--- src/rtl/mealy_stream_ctrl_pkg.sv ---
`default_nettype none
// ============================================================================
// Module      : mealy_ctrl_pkg
// Description : Shared widths, FSM state encodings and state type for the
//               Mealy detector stream sequencer.
// Revision    : 1.0 - initial release
// ============================================================================
package mealy_ctrl_pkg;

  localparam int PAT_W = 16;
  localparam int CNT_W = 5;

  localparam logic [1:0] S_IDLE  = 2'd0;
  localparam logic [1:0] S_CLEAR = 2'd1;
  localparam logic [1:0] S_SHIFT = 2'd2;
  localparam logic [1:0] S_DONE  = 2'd3;

  typedef enum logic [1:0] {
    ST_IDLE  = S_IDLE,
    ST_CLEAR = S_CLEAR,
    ST_SHIFT = S_SHIFT,
    ST_DONE  = S_DONE
  } state_e;

endpackage
`default_nettype wire

--- src/rtl/mealy_stream_ctrl_if.sv ---
`default_nettype none
// ============================================================================
// Module      : mealy_stream_ctrl_if
// Description : Host/detector-side bundle of the stream sequencer. The master
//               side is the host plus the detector; the slave side is the
//               sequencer itself.
// Revision    : 1.0 - initial release
// ============================================================================
interface mealy_stream_ctrl_if #(
  parameter int PAT_W = mealy_ctrl_pkg::PAT_W,
  parameter int CNT_W = mealy_ctrl_pkg::CNT_W
);

  logic             start;
  logic [PAT_W-1:0] pattern;
  logic [CNT_W-1:0] len;
  logic             det_clr;
  logic             det_in;
  logic             det_z;
  logic             busy;
  logic             done;
  logic [CNT_W-1:0] hit_cnt;
  logic [CNT_W-1:0] first_hit;
  logic             first_valid;

  modport master (
    output start, pattern, len, det_z,
    input  det_clr, det_in, busy, done, hit_cnt, first_hit, first_valid
  );

  modport slave (
    input  start, pattern, len, det_z,
    output det_clr, det_in, busy, done, hit_cnt, first_hit, first_valid
  );

endinterface
`default_nettype wire

--- src/rtl/mealy_hit_counter.sv ---
`default_nettype none
// ============================================================================
// Module      : mealy_hit_counter
// Description : Counts detector hits and captures the index of the first hit.
//               Cleared when a run is accepted; values hold otherwise.
// Revision    : 1.0 - initial release
// ============================================================================
module mealy_hit_counter #(
  parameter int CNT_W = mealy_ctrl_pkg::CNT_W
) (
  input  wire logic             clk,
  input  wire logic             rst,
  input  wire logic             clr,
  input  wire logic             en,
  input  wire logic [CNT_W-1:0] idx,
  output logic      [CNT_W-1:0] hit_cnt,
  output logic      [CNT_W-1:0] first_hit,
  output logic                  first_valid
);

  logic [CNT_W-1:0] r_hit_cnt;
  logic [CNT_W-1:0] r_first_hit;
  logic             r_first_valid;

  // Hit accumulation; the first enabled cycle also records its bit index.
  always_ff @(posedge clk or negedge rst) begin
    if (!rst) begin
      r_hit_cnt     <= '0;
      r_first_hit   <= '0;
      r_first_valid <= 1'b0;
    end else if (clr) begin
      r_hit_cnt     <= '0;
      r_first_hit   <= '0;
      r_first_valid <= 1'b0;
    end else if (en) begin
      r_hit_cnt <= r_hit_cnt + CNT_W'(1);
      if (!r_first_valid) begin
        r_first_hit   <= idx;
        r_first_valid <= 1'b1;
      end
    end
  end

  assign hit_cnt     = r_hit_cnt;
  assign first_hit   = r_first_hit;
  assign first_valid = r_first_valid;

endmodule
`default_nettype wire

--- src/rtl/mealy_stream_ctrl.sv ---
`default_nettype none
// ============================================================================
// Module      : mealy_stream_ctrl
// Description : Latches a parallel pattern, clears a serial Mealy detector,
//               shifts the pattern out LSB-first and tallies the detector's
//               z output (count and first-hit index).
// Revision    : 1.0 - initial release
// ============================================================================
module mealy_stream_ctrl #(
  parameter int PAT_W = mealy_ctrl_pkg::PAT_W,
  parameter int CNT_W = mealy_ctrl_pkg::CNT_W
) (
  input  wire logic         clk,
  input  wire logic         rst,
  mealy_stream_ctrl_if.slave bus
);

  import mealy_ctrl_pkg::*;

  localparam logic [CNT_W-1:0] C_LEN_MAX = CNT_W'(PAT_W);

  state_e           r_state;
  state_e           w_next;
  logic [PAT_W-1:0] r_pat;
  logic [CNT_W-1:0] r_len;
  logic [CNT_W-1:0] r_idx;
  logic             r_det_clr;
  logic             r_busy;
  logic             r_done;
  logic             w_accept;
  logic             w_last;
  logic             w_shift;
  logic [CNT_W-1:0] w_len_clamp;

  assign w_accept    = (r_state == ST_IDLE) && bus.start;
  assign w_shift     = (r_state == ST_SHIFT);
  assign w_last      = (r_idx == r_len - CNT_W'(1));
  assign w_len_clamp = (bus.len > C_LEN_MAX) ? C_LEN_MAX : bus.len;

  // State register.
  always_ff @(posedge clk or negedge rst) begin
    if (!rst) begin
      r_state <= ST_IDLE;
    end else begin
      r_state <= w_next;
    end
  end

  // Next-state decode: a zero-length run skips SHIFT entirely.
  always_comb begin
    w_next = r_state;
    case (r_state)
      ST_IDLE:  if (bus.start) w_next = ST_CLEAR;
      ST_CLEAR: w_next = (r_len != '0) ? ST_SHIFT : ST_DONE;
      ST_SHIFT: if (w_last) w_next = ST_DONE;
      ST_DONE:  w_next = ST_IDLE;
      default:  w_next = ST_IDLE;
    endcase
  end

  // Pattern/length capture on an accepted start; index walks during SHIFT.
  always_ff @(posedge clk or negedge rst) begin
    if (!rst) begin
      r_pat <= '0;
      r_len <= '0;
      r_idx <= '0;
    end else if (w_accept) begin
      r_pat <= bus.pattern;
      r_len <= w_len_clamp;
      r_idx <= '0;
    end else if (w_shift) begin
      r_idx <= r_idx + CNT_W'(1);
    end
  end

  // Status outputs registered from the next state so they align with it.
  always_ff @(posedge clk or negedge rst) begin
    if (!rst) begin
      r_det_clr <= 1'b0;
      r_busy    <= 1'b0;
      r_done    <= 1'b0;
    end else begin
      r_det_clr <= (w_next == ST_CLEAR);
      r_busy    <= (w_next == ST_CLEAR) || (w_next == ST_SHIFT);
      r_done    <= (w_next == ST_DONE);
    end
  end

  // Serial bit is a mask-and-reduce of the latched pattern so every bit is used.
  assign bus.det_in  = w_shift && (|(r_pat & (PAT_W'(1) << r_idx)));
  assign bus.det_clr = r_det_clr;
  assign bus.busy    = r_busy;
  assign bus.done    = r_done;

  mealy_hit_counter #(
    .CNT_W (CNT_W)
  ) u_hit_counter (
    .clk         (clk),
    .rst         (rst),
    .clr         (w_accept),
    .en          (w_shift && bus.det_z),
    .idx         (r_idx),
    .hit_cnt     (bus.hit_cnt),
    .first_hit   (bus.first_hit),
    .first_valid (bus.first_valid)
  );

endmodule
`default_nettype wire

--- src/flat_wrapper.sv ---
// flat-port wrapper written by rule: the top's interface ports become plain ports
module mealy_stream_ctrl_flat import mealy_ctrl_pkg::*;
#(
  parameter int PAT_W = mealy_ctrl_pkg::PAT_W,
  parameter int CNT_W = mealy_ctrl_pkg::CNT_W
)
  (clk, rst, bus_start, bus_pattern, bus_len, bus_det_z, bus_det_clr, bus_det_in, bus_busy, bus_done, bus_hit_cnt, bus_first_hit, bus_first_valid);
  mealy_stream_ctrl_if #(.PAT_W(PAT_W), .CNT_W(CNT_W)) bus_i ();
  input  wire logic clk;
  input  wire logic rst;
  input wire logic [$bits(bus_i.start)-1:0] bus_start;
  input wire logic [$bits(bus_i.pattern)-1:0] bus_pattern;
  input wire logic [$bits(bus_i.len)-1:0] bus_len;
  input wire logic [$bits(bus_i.det_z)-1:0] bus_det_z;
  output wire logic [$bits(bus_i.det_clr)-1:0] bus_det_clr;
  output wire logic [$bits(bus_i.det_in)-1:0] bus_det_in;
  output wire logic [$bits(bus_i.busy)-1:0] bus_busy;
  output wire logic [$bits(bus_i.done)-1:0] bus_done;
  output wire logic [$bits(bus_i.hit_cnt)-1:0] bus_hit_cnt;
  output wire logic [$bits(bus_i.first_hit)-1:0] bus_first_hit;
  output wire logic [$bits(bus_i.first_valid)-1:0] bus_first_valid;
  assign bus_i.start = bus_start;
  assign bus_i.pattern = bus_pattern;
  assign bus_i.len = bus_len;
  assign bus_i.det_z = bus_det_z;
  assign bus_det_clr = bus_i.det_clr;
  assign bus_det_in = bus_i.det_in;
  assign bus_busy = bus_i.busy;
  assign bus_done = bus_i.done;
  assign bus_hit_cnt = bus_i.hit_cnt;
  assign bus_first_hit = bus_i.first_hit;
  assign bus_first_valid = bus_i.first_valid;
  mealy_stream_ctrl #(.PAT_W(PAT_W), .CNT_W(CNT_W)) u_core (.clk(clk), .rst(rst), .bus(bus_i));
endmodule
--- config.mk ---
export PLATFORM = ihp-sg13g2
export DESIGN_NAME = mealy_stream_ctrl_flat
export DESIGN_NICKNAME = d
export VERILOG_FILES = /design/src/rtl/mealy_stream_ctrl_pkg.sv /design/src/rtl/mealy_stream_ctrl_if.sv /design/src/rtl/mealy_hit_counter.sv /design/src/rtl/mealy_stream_ctrl.sv /design/src/flat_wrapper.sv
export SDC_FILE = /design/constraint.sdc
export NUM_CORES = 1
export LEC_CHECK = 0
export ABC_AREA = 1
export BUFFER_PORTS_ARGS = -buffer_cell sg13g2_buf_2
export CAP_MARGIN = 10
export CORE_MARGIN = 24
export CORE_UTILIZATION = 40
export CTS_CLUSTER_DIAMETER = 120
export CTS_CLUSTER_SIZE = 5
export DETAILED_ROUTE_END_ITERATION = 10
export GPL_TIMING_DRIVEN = 1
export SYNTH_ARGS = -nofsm -noshare
export SYNTH_HDL_FRONTEND = slang
export SYNTH_HIERARCHICAL = 1
export SYNTH_SLANG_ARGS = --single-unit
--- constraint.sdc ---
create_clock -name clk -period 3.44 [get_ports clk]
set_input_delay 0.688 -clock clk [delete_from_list [all_inputs] [get_ports clk]]
set_output_delay 0.688 -clock clk [all_outputs]
set_load 0.02 [all_outputs]
==> flow_metrics.tcl, run 1 <==
set metrics [dict create \
    outcome "finished clean" \
    syn-num-nets 239 \
    antenna_found_initial 0 \
    final_nets 297 \
    synth_top_area_cell "dfrbpq_1" \
    yosysMostFrequentCell "dfrbpq_1" \
    grtUsageTotal_pct 4.23 \
    synth_compound_area_share_pct 6.93 \
    n_antenna_cell 0 \
    relSlewSlack_pct 88.5 \
    switching_power_uw 471 \
    switching_share_pct 27.3 \
    tap_cells 0 \
    clkPwrFrac_pct 12.2 \
    die_area_mm2 0.0208 \
    final.setup.tns_ps 0 \
    start_util_pct 42.4 \
    clk_latency_ps 230 \
    critical-path-slowest-cell "dfrbpq_1" \
    yosysTopAreaCellShare_pct 55.8 \
    finalWirelength_um 6160 \
    drv_cap 0 \
    synth_area_leaders "dfrbpq_1 56%, mux2_1 6.9%, nand2_1 6.5%, inv_1 4.0%, o21ai_1 3.4%" \
    clk_pin_slew_ps 40 \
    drv_fanout 0 \
    grt_pass1_vias 1682 \
    cp.required_ps 2750 \
    dr.pass1.iters 4 \
    postCtsHoldBufs 0 \
    synth-seq-area-share_pct 55.8 \
    via_per_inst 5.57 \
    postCtsSetupRepairBufs 0 \
    worstPathArrival_ps 1360 \
    power_frac_comb_pct 29.4 \
    synth-main-ff-cell "dfrbpq_1" \
    rsz0062_at_grt "no" \
    power.density_mw_per_mm2 408 \
    path_common_cell "buf_1" \
    synthesis.area_mm2 0.00369 \
    ir_worst_vdd_uv 3900 \
    grt_max_degree 9 \
    report.final.slew_viol_count 0 \
    rows 24 \
    internal-power_mw 1.25 \
    die_h_um 144 \
    cts_sinks 42 \
    postRouteAntennaNets 0 \
    final_area_mm2 0.00423 \
    clock_path_buffers 2 \
    synthCells 214 \
    numCtsBuffers 9 \
    post_cts_resized 0 \
    gp_congestion 0.462 \
    static-leakage-power_nw 296 \
    fin_crit_sh_pct 59.6 \
    overflow 0 \
    finish.utilization_pct 48.6 \
    end_kind "primary output" \
    cts_tree "built" \
    htreeDepth 3 \
    synthMuxAreaShare_pct 6.88 \
    detail_route.wl_per_cell_um 22.3 \
    dpl-instance-area_mm2 0.00407 \
    synth_comb_area_leader "simple AND/OR/NAND/NOR gates" \
    ys_types 29 \
    vias 1536 \
    sequentialPowerShare_pct 58.4 \
    fin_skew_ps 3.89 \
    yosysWarnings 5 \
    portBuffers 39 \
    cp_max_fo 8 \
    syn_avg_cell_area_um2 17.2 \
    criticalPathCategory "reg -> out" \
    dieWidth_um 144 \
    synth-seq-cells 42 \
    final_hold_viol_count 0 \
    drive_gt1_share_pct 22.8 \
    slowest_delay_ps 230 \
    max_slew.worst_pin.slew_ps 288 \
    fmax_mhz 488 \
    dr.first_iter.drc_count 69 \
    ioPinCount 40 \
    hpwlAfterDp_um 4870 \
    core_area_mm2 0.00871 \
    hold_path.class "reg -> reg" \
    drc 0 \
    finalCriticalPeriod_ps 2050 \
    yosys.area_share.simple_pct 22.4 \
    grt_first_pass_wirelength_um 9920 \
    setup_violations 0 \
    synth-xor-area-share_pct 1.57 \
    synth_commonest_cells "42 x dfrbpq_1, 33 x nand2_1, 27 x inv_1, 14 x mux2_1, 14 x o21ai_1" \
    area_growth_pct 14.6 \
    crit_chain "buf_1, inv_2, buf_1, nand2_1, nor3_1, nor4_1, nand3_1, nor2b_1, buf_2" \
    cts_root_buf "buf_4" \
    worst_setup_path_start_kind "flip-flop" \
]
==> registers in the layout, indices dropped and copies added, names as in the netlist <==
signal / cells
u_core/r_pat: 16
u_core/r_idx: 5
u_core/r_len: 5
u_core/u_hit_counter/first_hit: 5
u_core/u_hit_counter/hit_cnt: 5
u_core/r_state: 2
u_core/bus.busy: 1
u_core/bus.det_clr: 1
u_core/bus.done: 1
u_core/u_hit_counter/first_valid: 1
==> final timing paths <==
check | cells after the start | slack (ps) | startpoint | to
min in group asynchronous | 1 | 640 | rst | u_core/r_pat[2]
setup reg to reg | 6 | 2080 | u_core/r_state[1] | u_core/r_pat[0]
max in group asynchronous | 4 | 2100 | rst | u_core/r_idx[3]
hold / removal | 2 | 300 | u_core/u_hit_counter/first_hit[4] | u_core/u_hit_counter/first_hit[4]
setup / recovery | 9 | 1390 | u_core/r_idx[0] | bus_det_in
hold reg to reg | 2 | 300 | u_core/u_hit_counter/first_hit[4] | u_core/u_hit_counter/first_hit[4]
==> per-stage QoR <==
| stage | hold WS (ps) | power, mW | worst slack (ps) | std cells |
|---|---|---|---|---|
| 6_report | 295 | 1.72 | 1390 | 276 |
| 5_1_grt | 315 | 1.84 | 1230 | 276 |
| 4_1_cts | 295 | 1.74 | 1370 | 276 |
| 3_5_place_dp | 281 | 1.53 | 1560 | 261 |
| 3_3_place_gp | 283 | 1.52 | 1600 | 261 |
| 2_1_floorplan | 279 | 1.40 | 1930 | 214 |
==> placed cells by master (no fill, tap or decap) <==
| master | n |
|---|---|
| dfrbpq_1 | 42 |
| buf_2 | 39 |
| inv_1 | 33 |
| nand2_1 | 33 |
| mux2_1 | 14 |
| o21ai_1 | 14 |
| nand3_1 | 13 |
| a21oi_1 | 13 |
| buf_1 | 13 |
| nor2_1 | 10 |
| buf_4 | 9 |
| nand4_1 | 8 |
| nor3_1 | 6 |
| nand2_2 | 5 |
| nor2_2 | 3 |
| xnor2_1 | 3 |
| nor2b_1 | 3 |
| nand2b_2 | 2 |
| and3_1 | 2 |
| nor4_1 | 2 |
| inv_2 | 1 |
| xor2_1 | 1 |
| or3_2 | 1 |
| a22oi_1 | 1 |
| nand3b_1 | 1 |
| and2_1 | 1 |
| inv_4 | 1 |
| nor3_2 | 1 |
| nor2b_2 | 1 |
==> cell families after synthesis <==
group,Yosys count
AO/OA/AOI/OAI,28
multiplexers,14
flip-flops,42
XOR/XNOR,4
AND/OR/NAND/NOR,92
buffers and inverters,34
==> layer usage <==
metal,vias to the layer above,track usage [%],routed length [um]
Metal1,863,-,-
Metal3,18,7.23,2880
Metal2,655,9.89,3140
Metal4,0,0.0860,147
Metal5,-,0,0
==> final cells by class <==
class,instances,area (um^2)
clock buffers,9,131
clock inverters,6,32.7
fillers,536,4480
inverters,29,165
multi-input cells,138,1400
flip-flops and latches,42,2060
repair buffers,52,448
==> power groups by stage <==
| stage | Combinational [mW] | Sequential, mW | Clock (mW) |
|---|---|---|---|
| 2_1_floorplan | 0.388 | 1.01 | 0 |
| 3_3_place_gp | 0.506 | 1.01 | 0 |
| 3_5_place_dp | 0.511 | 1.02 | 0 |
| 4_1_cts | 0.513 | 1.01 | 0.217 |
| 5_1_grt | 0.575 | 1.03 | 0.238 |
| 6_report | 0.507 | 1.01 | 0.210 |
==> worst max-delay path, delay by kind of cell (launching register included) <==
family                 cells  cell delay, ps
buffers and inverters      4             420
AND/OR/NAND/NOR            5             470
flip-flops                 1             230
No activity file was read; power rests on OpenSTA's default activity.
==> inputs of run 2 (changes only) <==
- clock period: 3.44 -> 2 ns (I/O delays scaled with it)
==> run 2 against run 1 <==
Sequential power up 71%. Clock power up 75%. Sequential share of layout area hardly changed. Count of clock-buffer cells in the layout unchanged. First-iteration DRC count decreased by 43%. Total power increased by 73%. Largest power group unchanged. Highest routed layer unchanged.
==> flow_metrics.tcl, run 2 (synthesis results as in run 1) <==
set metrics [dict create \
    finalPower_mw 2.98 \
    final_common_cell "dfrbpq_1" \
    outcome "finished clean" \
    wl_metal2_um 3270 \
    fin_crit_sh_pct 88.0 \
    final_hold_viol_count 0 \
    relSlewSlack_pct 89.1 \
    grt_pass1_vias 1631 \
    htreeDepth 3 \
    via_per_inst 5.64 \
    grtUsageTotal_pct 4.38 \
    portBuffers 39 \
    finalCriticalPeriod_ps 1760 \
    metal3WireLength_um 2900 \
    clock_path_buffers 2 \
    start_util_pct 42.4 \
    rsz0062_at_grt "no" \
    area_growth_pct 14.7 \
    power.density_mw_per_mm2 705 \
    dr.pass1.iters 4 \
    report.final.slew_viol_count 0 \
    crit_chain "buf_1, inv_2, buf_1, nand2_1, nor3_1, nor4_1, nand3_1, nor2b_1, buf_2" \
    clk_latency_ps 230 \
    hpwlAfterDp_um 4970 \
    final_nets 297 \
    rows 24 \
    gp_congestion 0.463 \
    end_kind "primary output" \
    clk_pin_slew_ps 50 \
    n_antenna_cell 0 \
    critical-path-slowest-cell "dfrbpq_1" \
    dieWidth_um 144 \
    grt_first_pass_wirelength_um 10200 \
    cp_max_fo 8 \
    largest_reg_flops 16 \
    top_layer_used "Metal4" \
    fin_skew_ps 3.94 \
    path_common_cell "buf_1" \
    core_area_mm2 0.00871 \
    cp.required_ps 1600 \
    slowest_delay_ps 230 \
    fin_hold_ws_ps 298 \
    drive_gt1_share_pct 23.2 \
    postCtsSetupRepairBufs 0 \
    dr.first_iter.drc_count 39 \
    hold_path.class "reg -> reg" \
    worst_setup_path_start_kind "flip-flop" \
    ioPinCount 40 \
    setup_violations 0 \
    drc 0 \
    drv_fanout 0 \
    final.setup.tns_ps 0 \
    criticalPathCategory "reg -> out" \
    antenna_found_initial 0 \
    die_h_um 144 \
    cts_sinks 42 \
    cts_root_buf "buf_4" \
    worst-path-buf-inv 4 \
    drv_cap 0 \
    overflow 0 \
    cts_tree "built" \
    final_cell_mix "42 x dfrbpq_1, 40 x buf_2, 33 x inv_1, 33 x nand2_1" \
    postCtsHoldBufs 0 \
    fmax_mhz 568 \
    ir_worst_vdd_uv 3190 \
    numCtsBuffers 9 \
    tap_cells 0 \
    finalWirelength_um 6310 \
    worstPathArrival_ps 1360 \
    cp_top_family "simple AND/OR/NAND/NOR gates" \
    die_area_mm2 0.0208 \
    vias 1557 \
    grt_max_degree 9 \
    postRouteAntennaNets 0 \
    max_slew.worst_pin.slew_ps 273 \
    regMostFlops "u_core/r_pat" \
    dr_wl_metal4_um 139 \
    post_cts_resized 0 \
    static-leakage-power_nw 294 \
    detail_route.wl_per_cell_um 22.9 \
]
## run 2: cell types whose count changed in the layout (fill, tap and decap cells not counted)
cell	change
buf_2	+1
buf_1	-1
## run 2: power by group
group | internal [mW] | switching, mW
registers | 1.59 | 0.137
logic | 0.387 | 0.496
clock network | 0.174 | 0.193
total | 2.16 | 0.826
## run 2: worst register-to-register path: stages (launching register included)
cell      delay, ps
dfrbpq_1        180
inv_1            50
nor2_2          140
inv_1           120
nor2b_1         250
inv_4            70
nor3_2          160
nand2_2          90
nand2b_2         40
nor2b_2         100
## run 2: worst paths after layout
kind	cells after the start	slack (ps)	to	from
max	9	240	bus_det_in	u_core/r_idx[0]
max reg2reg	9	690	u_core/u_hit_counter/hit_cnt[4]	u_core/r_state[1]
max in group asynchronous	3	1060	u_core/r_pat[12]	rst
min reg2reg	2	300	u_core/u_hit_counter/first_hit[1]	u_core/u_hit_counter/first_hit[1]
min in group asynchronous	1	400	u_core/r_pat[7]	rst
min	2	300	u_core/u_hit_counter/first_hit[1]	u_core/u_hit_counter/first_hit[1]
## run 2: final cells by class
class                      count  area [um^2]
clock inverter                 6         32.7
clock buffer                   9          131
fill                         543         4480
multi-input combinational    138         1400
sequential                    42         2060
timing repair buffer          52          450
inverter                      29          165
## run 2: metrics by stage
step	area [um^2]	cells	utilization [%]	setup slack, ps
floorplan	3690	214	-	779
global placement	4070	261	46.7	544
detailed placement	4070	261	46.7	498
CTS	4230	276	48.6	231
global route	4230	276	48.6	103
finish	4230	276	48.6	239
## run 2: metal layers
layer / up-vias / GRT usage [%]
Metal1: 865 / -
Metal2: 670 / 11.0
Metal3: 22 / 6.85
Metal4: 0 / 0.172
Metal5: - / 0
==> inputs of run 3 (changes only) <==
- CORE_MARGIN: 24 -> 20
- CORE_UTILIZATION: 40 -> 55
- PLACE_DENSITY: not set -> 0.81
==> run 3 against run 2 <==
Hold slack got worse by 4.9 ps. Via count rose by 3.2%. Setup slack improved by 59 ps. Sequential share of layout area is 0.062 points lower. Combinational power increased by 1%. Clock skew up 1.3 ps. Critical path type unchanged. Largest cell class unchanged. Highest routed layer unchanged.
==> flow_metrics.tcl, run 3 (synthesis results as in run 1) <==
set metrics [dict create \
    start_util_pct 59.8 \
    clk_pin_slew_ps 40 \
    final_common_cell "dfrbpq_1" \
    via_per_inst 5.80 \
    final_nets 298 \
    hpwlAfterDp_um 4840 \
    rows 20 \
    grt_max_degree 9 \
    dr_wl_metal4_um 153 \
    dr.first_iter.drc_count 53 \
    detail_route.wl_per_cell_um 22.4 \
    path_common_cell "nand3_1" \
    metal3WireLength_um 2750 \
    n_antenna_cell 0 \
    grt_first_pass_wirelength_um 10100 \
    worst_setup_path_start_kind "flip-flop" \
    power.density_mw_per_mm2 705 \
    end_kind "primary output" \
    cts_tree "built" \
    dr.pass1.iters 4 \
    outcome "finished clean" \
    cts_root_buf "buf_4" \
    dieWidth_um 122 \
    post_cts_resized 0 \
    cp_max_fo 8 \
    drive_gt1_share_pct 22.7 \
    largest_reg_flops 16 \
    critical-path-slowest-cell "dfrbpq_1" \
    report.final.slew_viol_count 0 \
    hold_path.class "reg -> reg" \
    fillerInstances 299 \
    postRouteAntennaNets 0 \
    postCtsHoldBufs 0 \
    regMostFlops "u_core/r_pat" \
    worstPathArrival_ps 1300 \
    ioPinCount 40 \
    cts_sinks 42 \
    slowest_delay_ps 220 \
    worst-path-buf-inv 3 \
    crit_chain "buf_1, inv_1, nand4_1, nand3_1, nor2_1, nand3_1, nand3b_1, nor2b_1, buf_2" \
    final_hold_viol_count 0 \
    postCtsSetupRepairBufs 0 \
    fmax_mhz 588 \
    area_growth_pct 14.8 \
    tap_cells 0 \
    fin_skew_ps 5.23 \
    final_cells 277 \
    dp_cells 262 \
    antenna_found_initial 0 \
    numCtsBuffers 9 \
    finalPower_mw 2.99 \
    ir_worst_vdd_uv 6760 \
    max_slew.worst_pin.slew_ps 288 \
    critPathLaunch "u_core/r_idx[2]" \
    final_cell_mix "42 x dfrbpq_1, 39 x buf_2, 33 x inv_1, 33 x nand2_1" \
    rsz0062_at_grt "no" \
    finalWirelength_um 6210 \
    drv_fanout 0 \
    min_from "u_core/u_hit_counter/first_hit[2]" \
    criticalPathCategory "reg -> out" \
    r2r_start "u_core/r_state[1]" \
    die_area_mm2 0.0149 \
    final.setup.tns_ps 0 \
    grt_pass1_vias 1672 \
    clock_path_buffers 2 \
    drc 0 \
    finalCriticalPeriod_ps 1700 \
    clk_latency_ps 220 \
    die_h_um 122 \
    gp_congestion 0.483 \
    grtUsageTotal_pct 6.19 \
    top_layer_used "Metal4" \
    setup_violations 0 \
    portBuffers 39 \
    cp_top_family "buffers and inverters" \
    static-leakage-power_nw 143 \
    relSlewSlack_pct 88.5 \
    cp.required_ps 1600 \
    wl_metal2_um 3300 \
    vias 1607 \
    overflow 0 \
    fin_crit_sh_pct 85.1 \
    htreeDepth 3 \
    core_area_mm2 0.00617 \
    drv_cap 0 \
]
==> run 3: cell types whose count changed in the layout (fill, tap and decap cells not counted) <==
cell   previous run  this run
buf_2            40        39
buf_1            12        14
==> run 3: layout make-up <==
type	instances	area (um^2)	share of cell area, %
Multi-Input combinational cell	138	1400	32.9
Timing Repair Buffer	53	455	10.7
Sequential cell	42	2060	48.6
Clock buffer	9	131	3.08
Clock inverter	6	32.7	0.771
Inverter	29	165	3.90
==> run 3: per-layer routing <==
| layer | GRT usage [%] | vias to the layer above |
|---|---|---|
| Metal5 | 0 | - |
| Metal3 | 10.0 | 31 |
| Metal1 | - | 865 |
| Metal2 | 15.4 | 711 |
| Metal4 | 0 | 0 |
==> run 3: final timing paths <==
check	slack, ps	cells after the start	to
max	300	9	bus_det_in
min	290	2	u_core/u_hit_counter/first_hit[2]
max reg2reg	670	9	u_core/u_hit_counter/hit_cnt[4]
min reg2reg	290	2	u_core/u_hit_counter/first_hit[2]
max in group asynchronous	1100	3	u_core/r_pat[14]
min in group asynchronous	360	1	u_core/r_state[0]
==> run 3: tightest hold or removal path: cells and delay by family (launching register included) <==
kind	cells	cell delay, ps
AO/OA/AOI/OAI	1	40
flip-flops	1	180
AND/OR/NAND/NOR	1	40
==> run 3: power by group <==
part | switching, mW | total, mW | internal (mW)
logic | 0.510 | 0.896 | 0.386
clock network | 0.185 | 0.359 | 0.174
registers | 0.140 | 1.73 | 1.59
==> run 3: stage by stage <==
step	utilization, %	cell area, um^2	hold WS [ps]	setup slack [ps]
finish	68.7	4240	293	299
global route	68.7	4240	319	195
CTS	68.7	4240	297	293
detailed placement	66.0	4070	283	553
global placement	66.0	4070	282	553
floorplan	-	3690	279	779
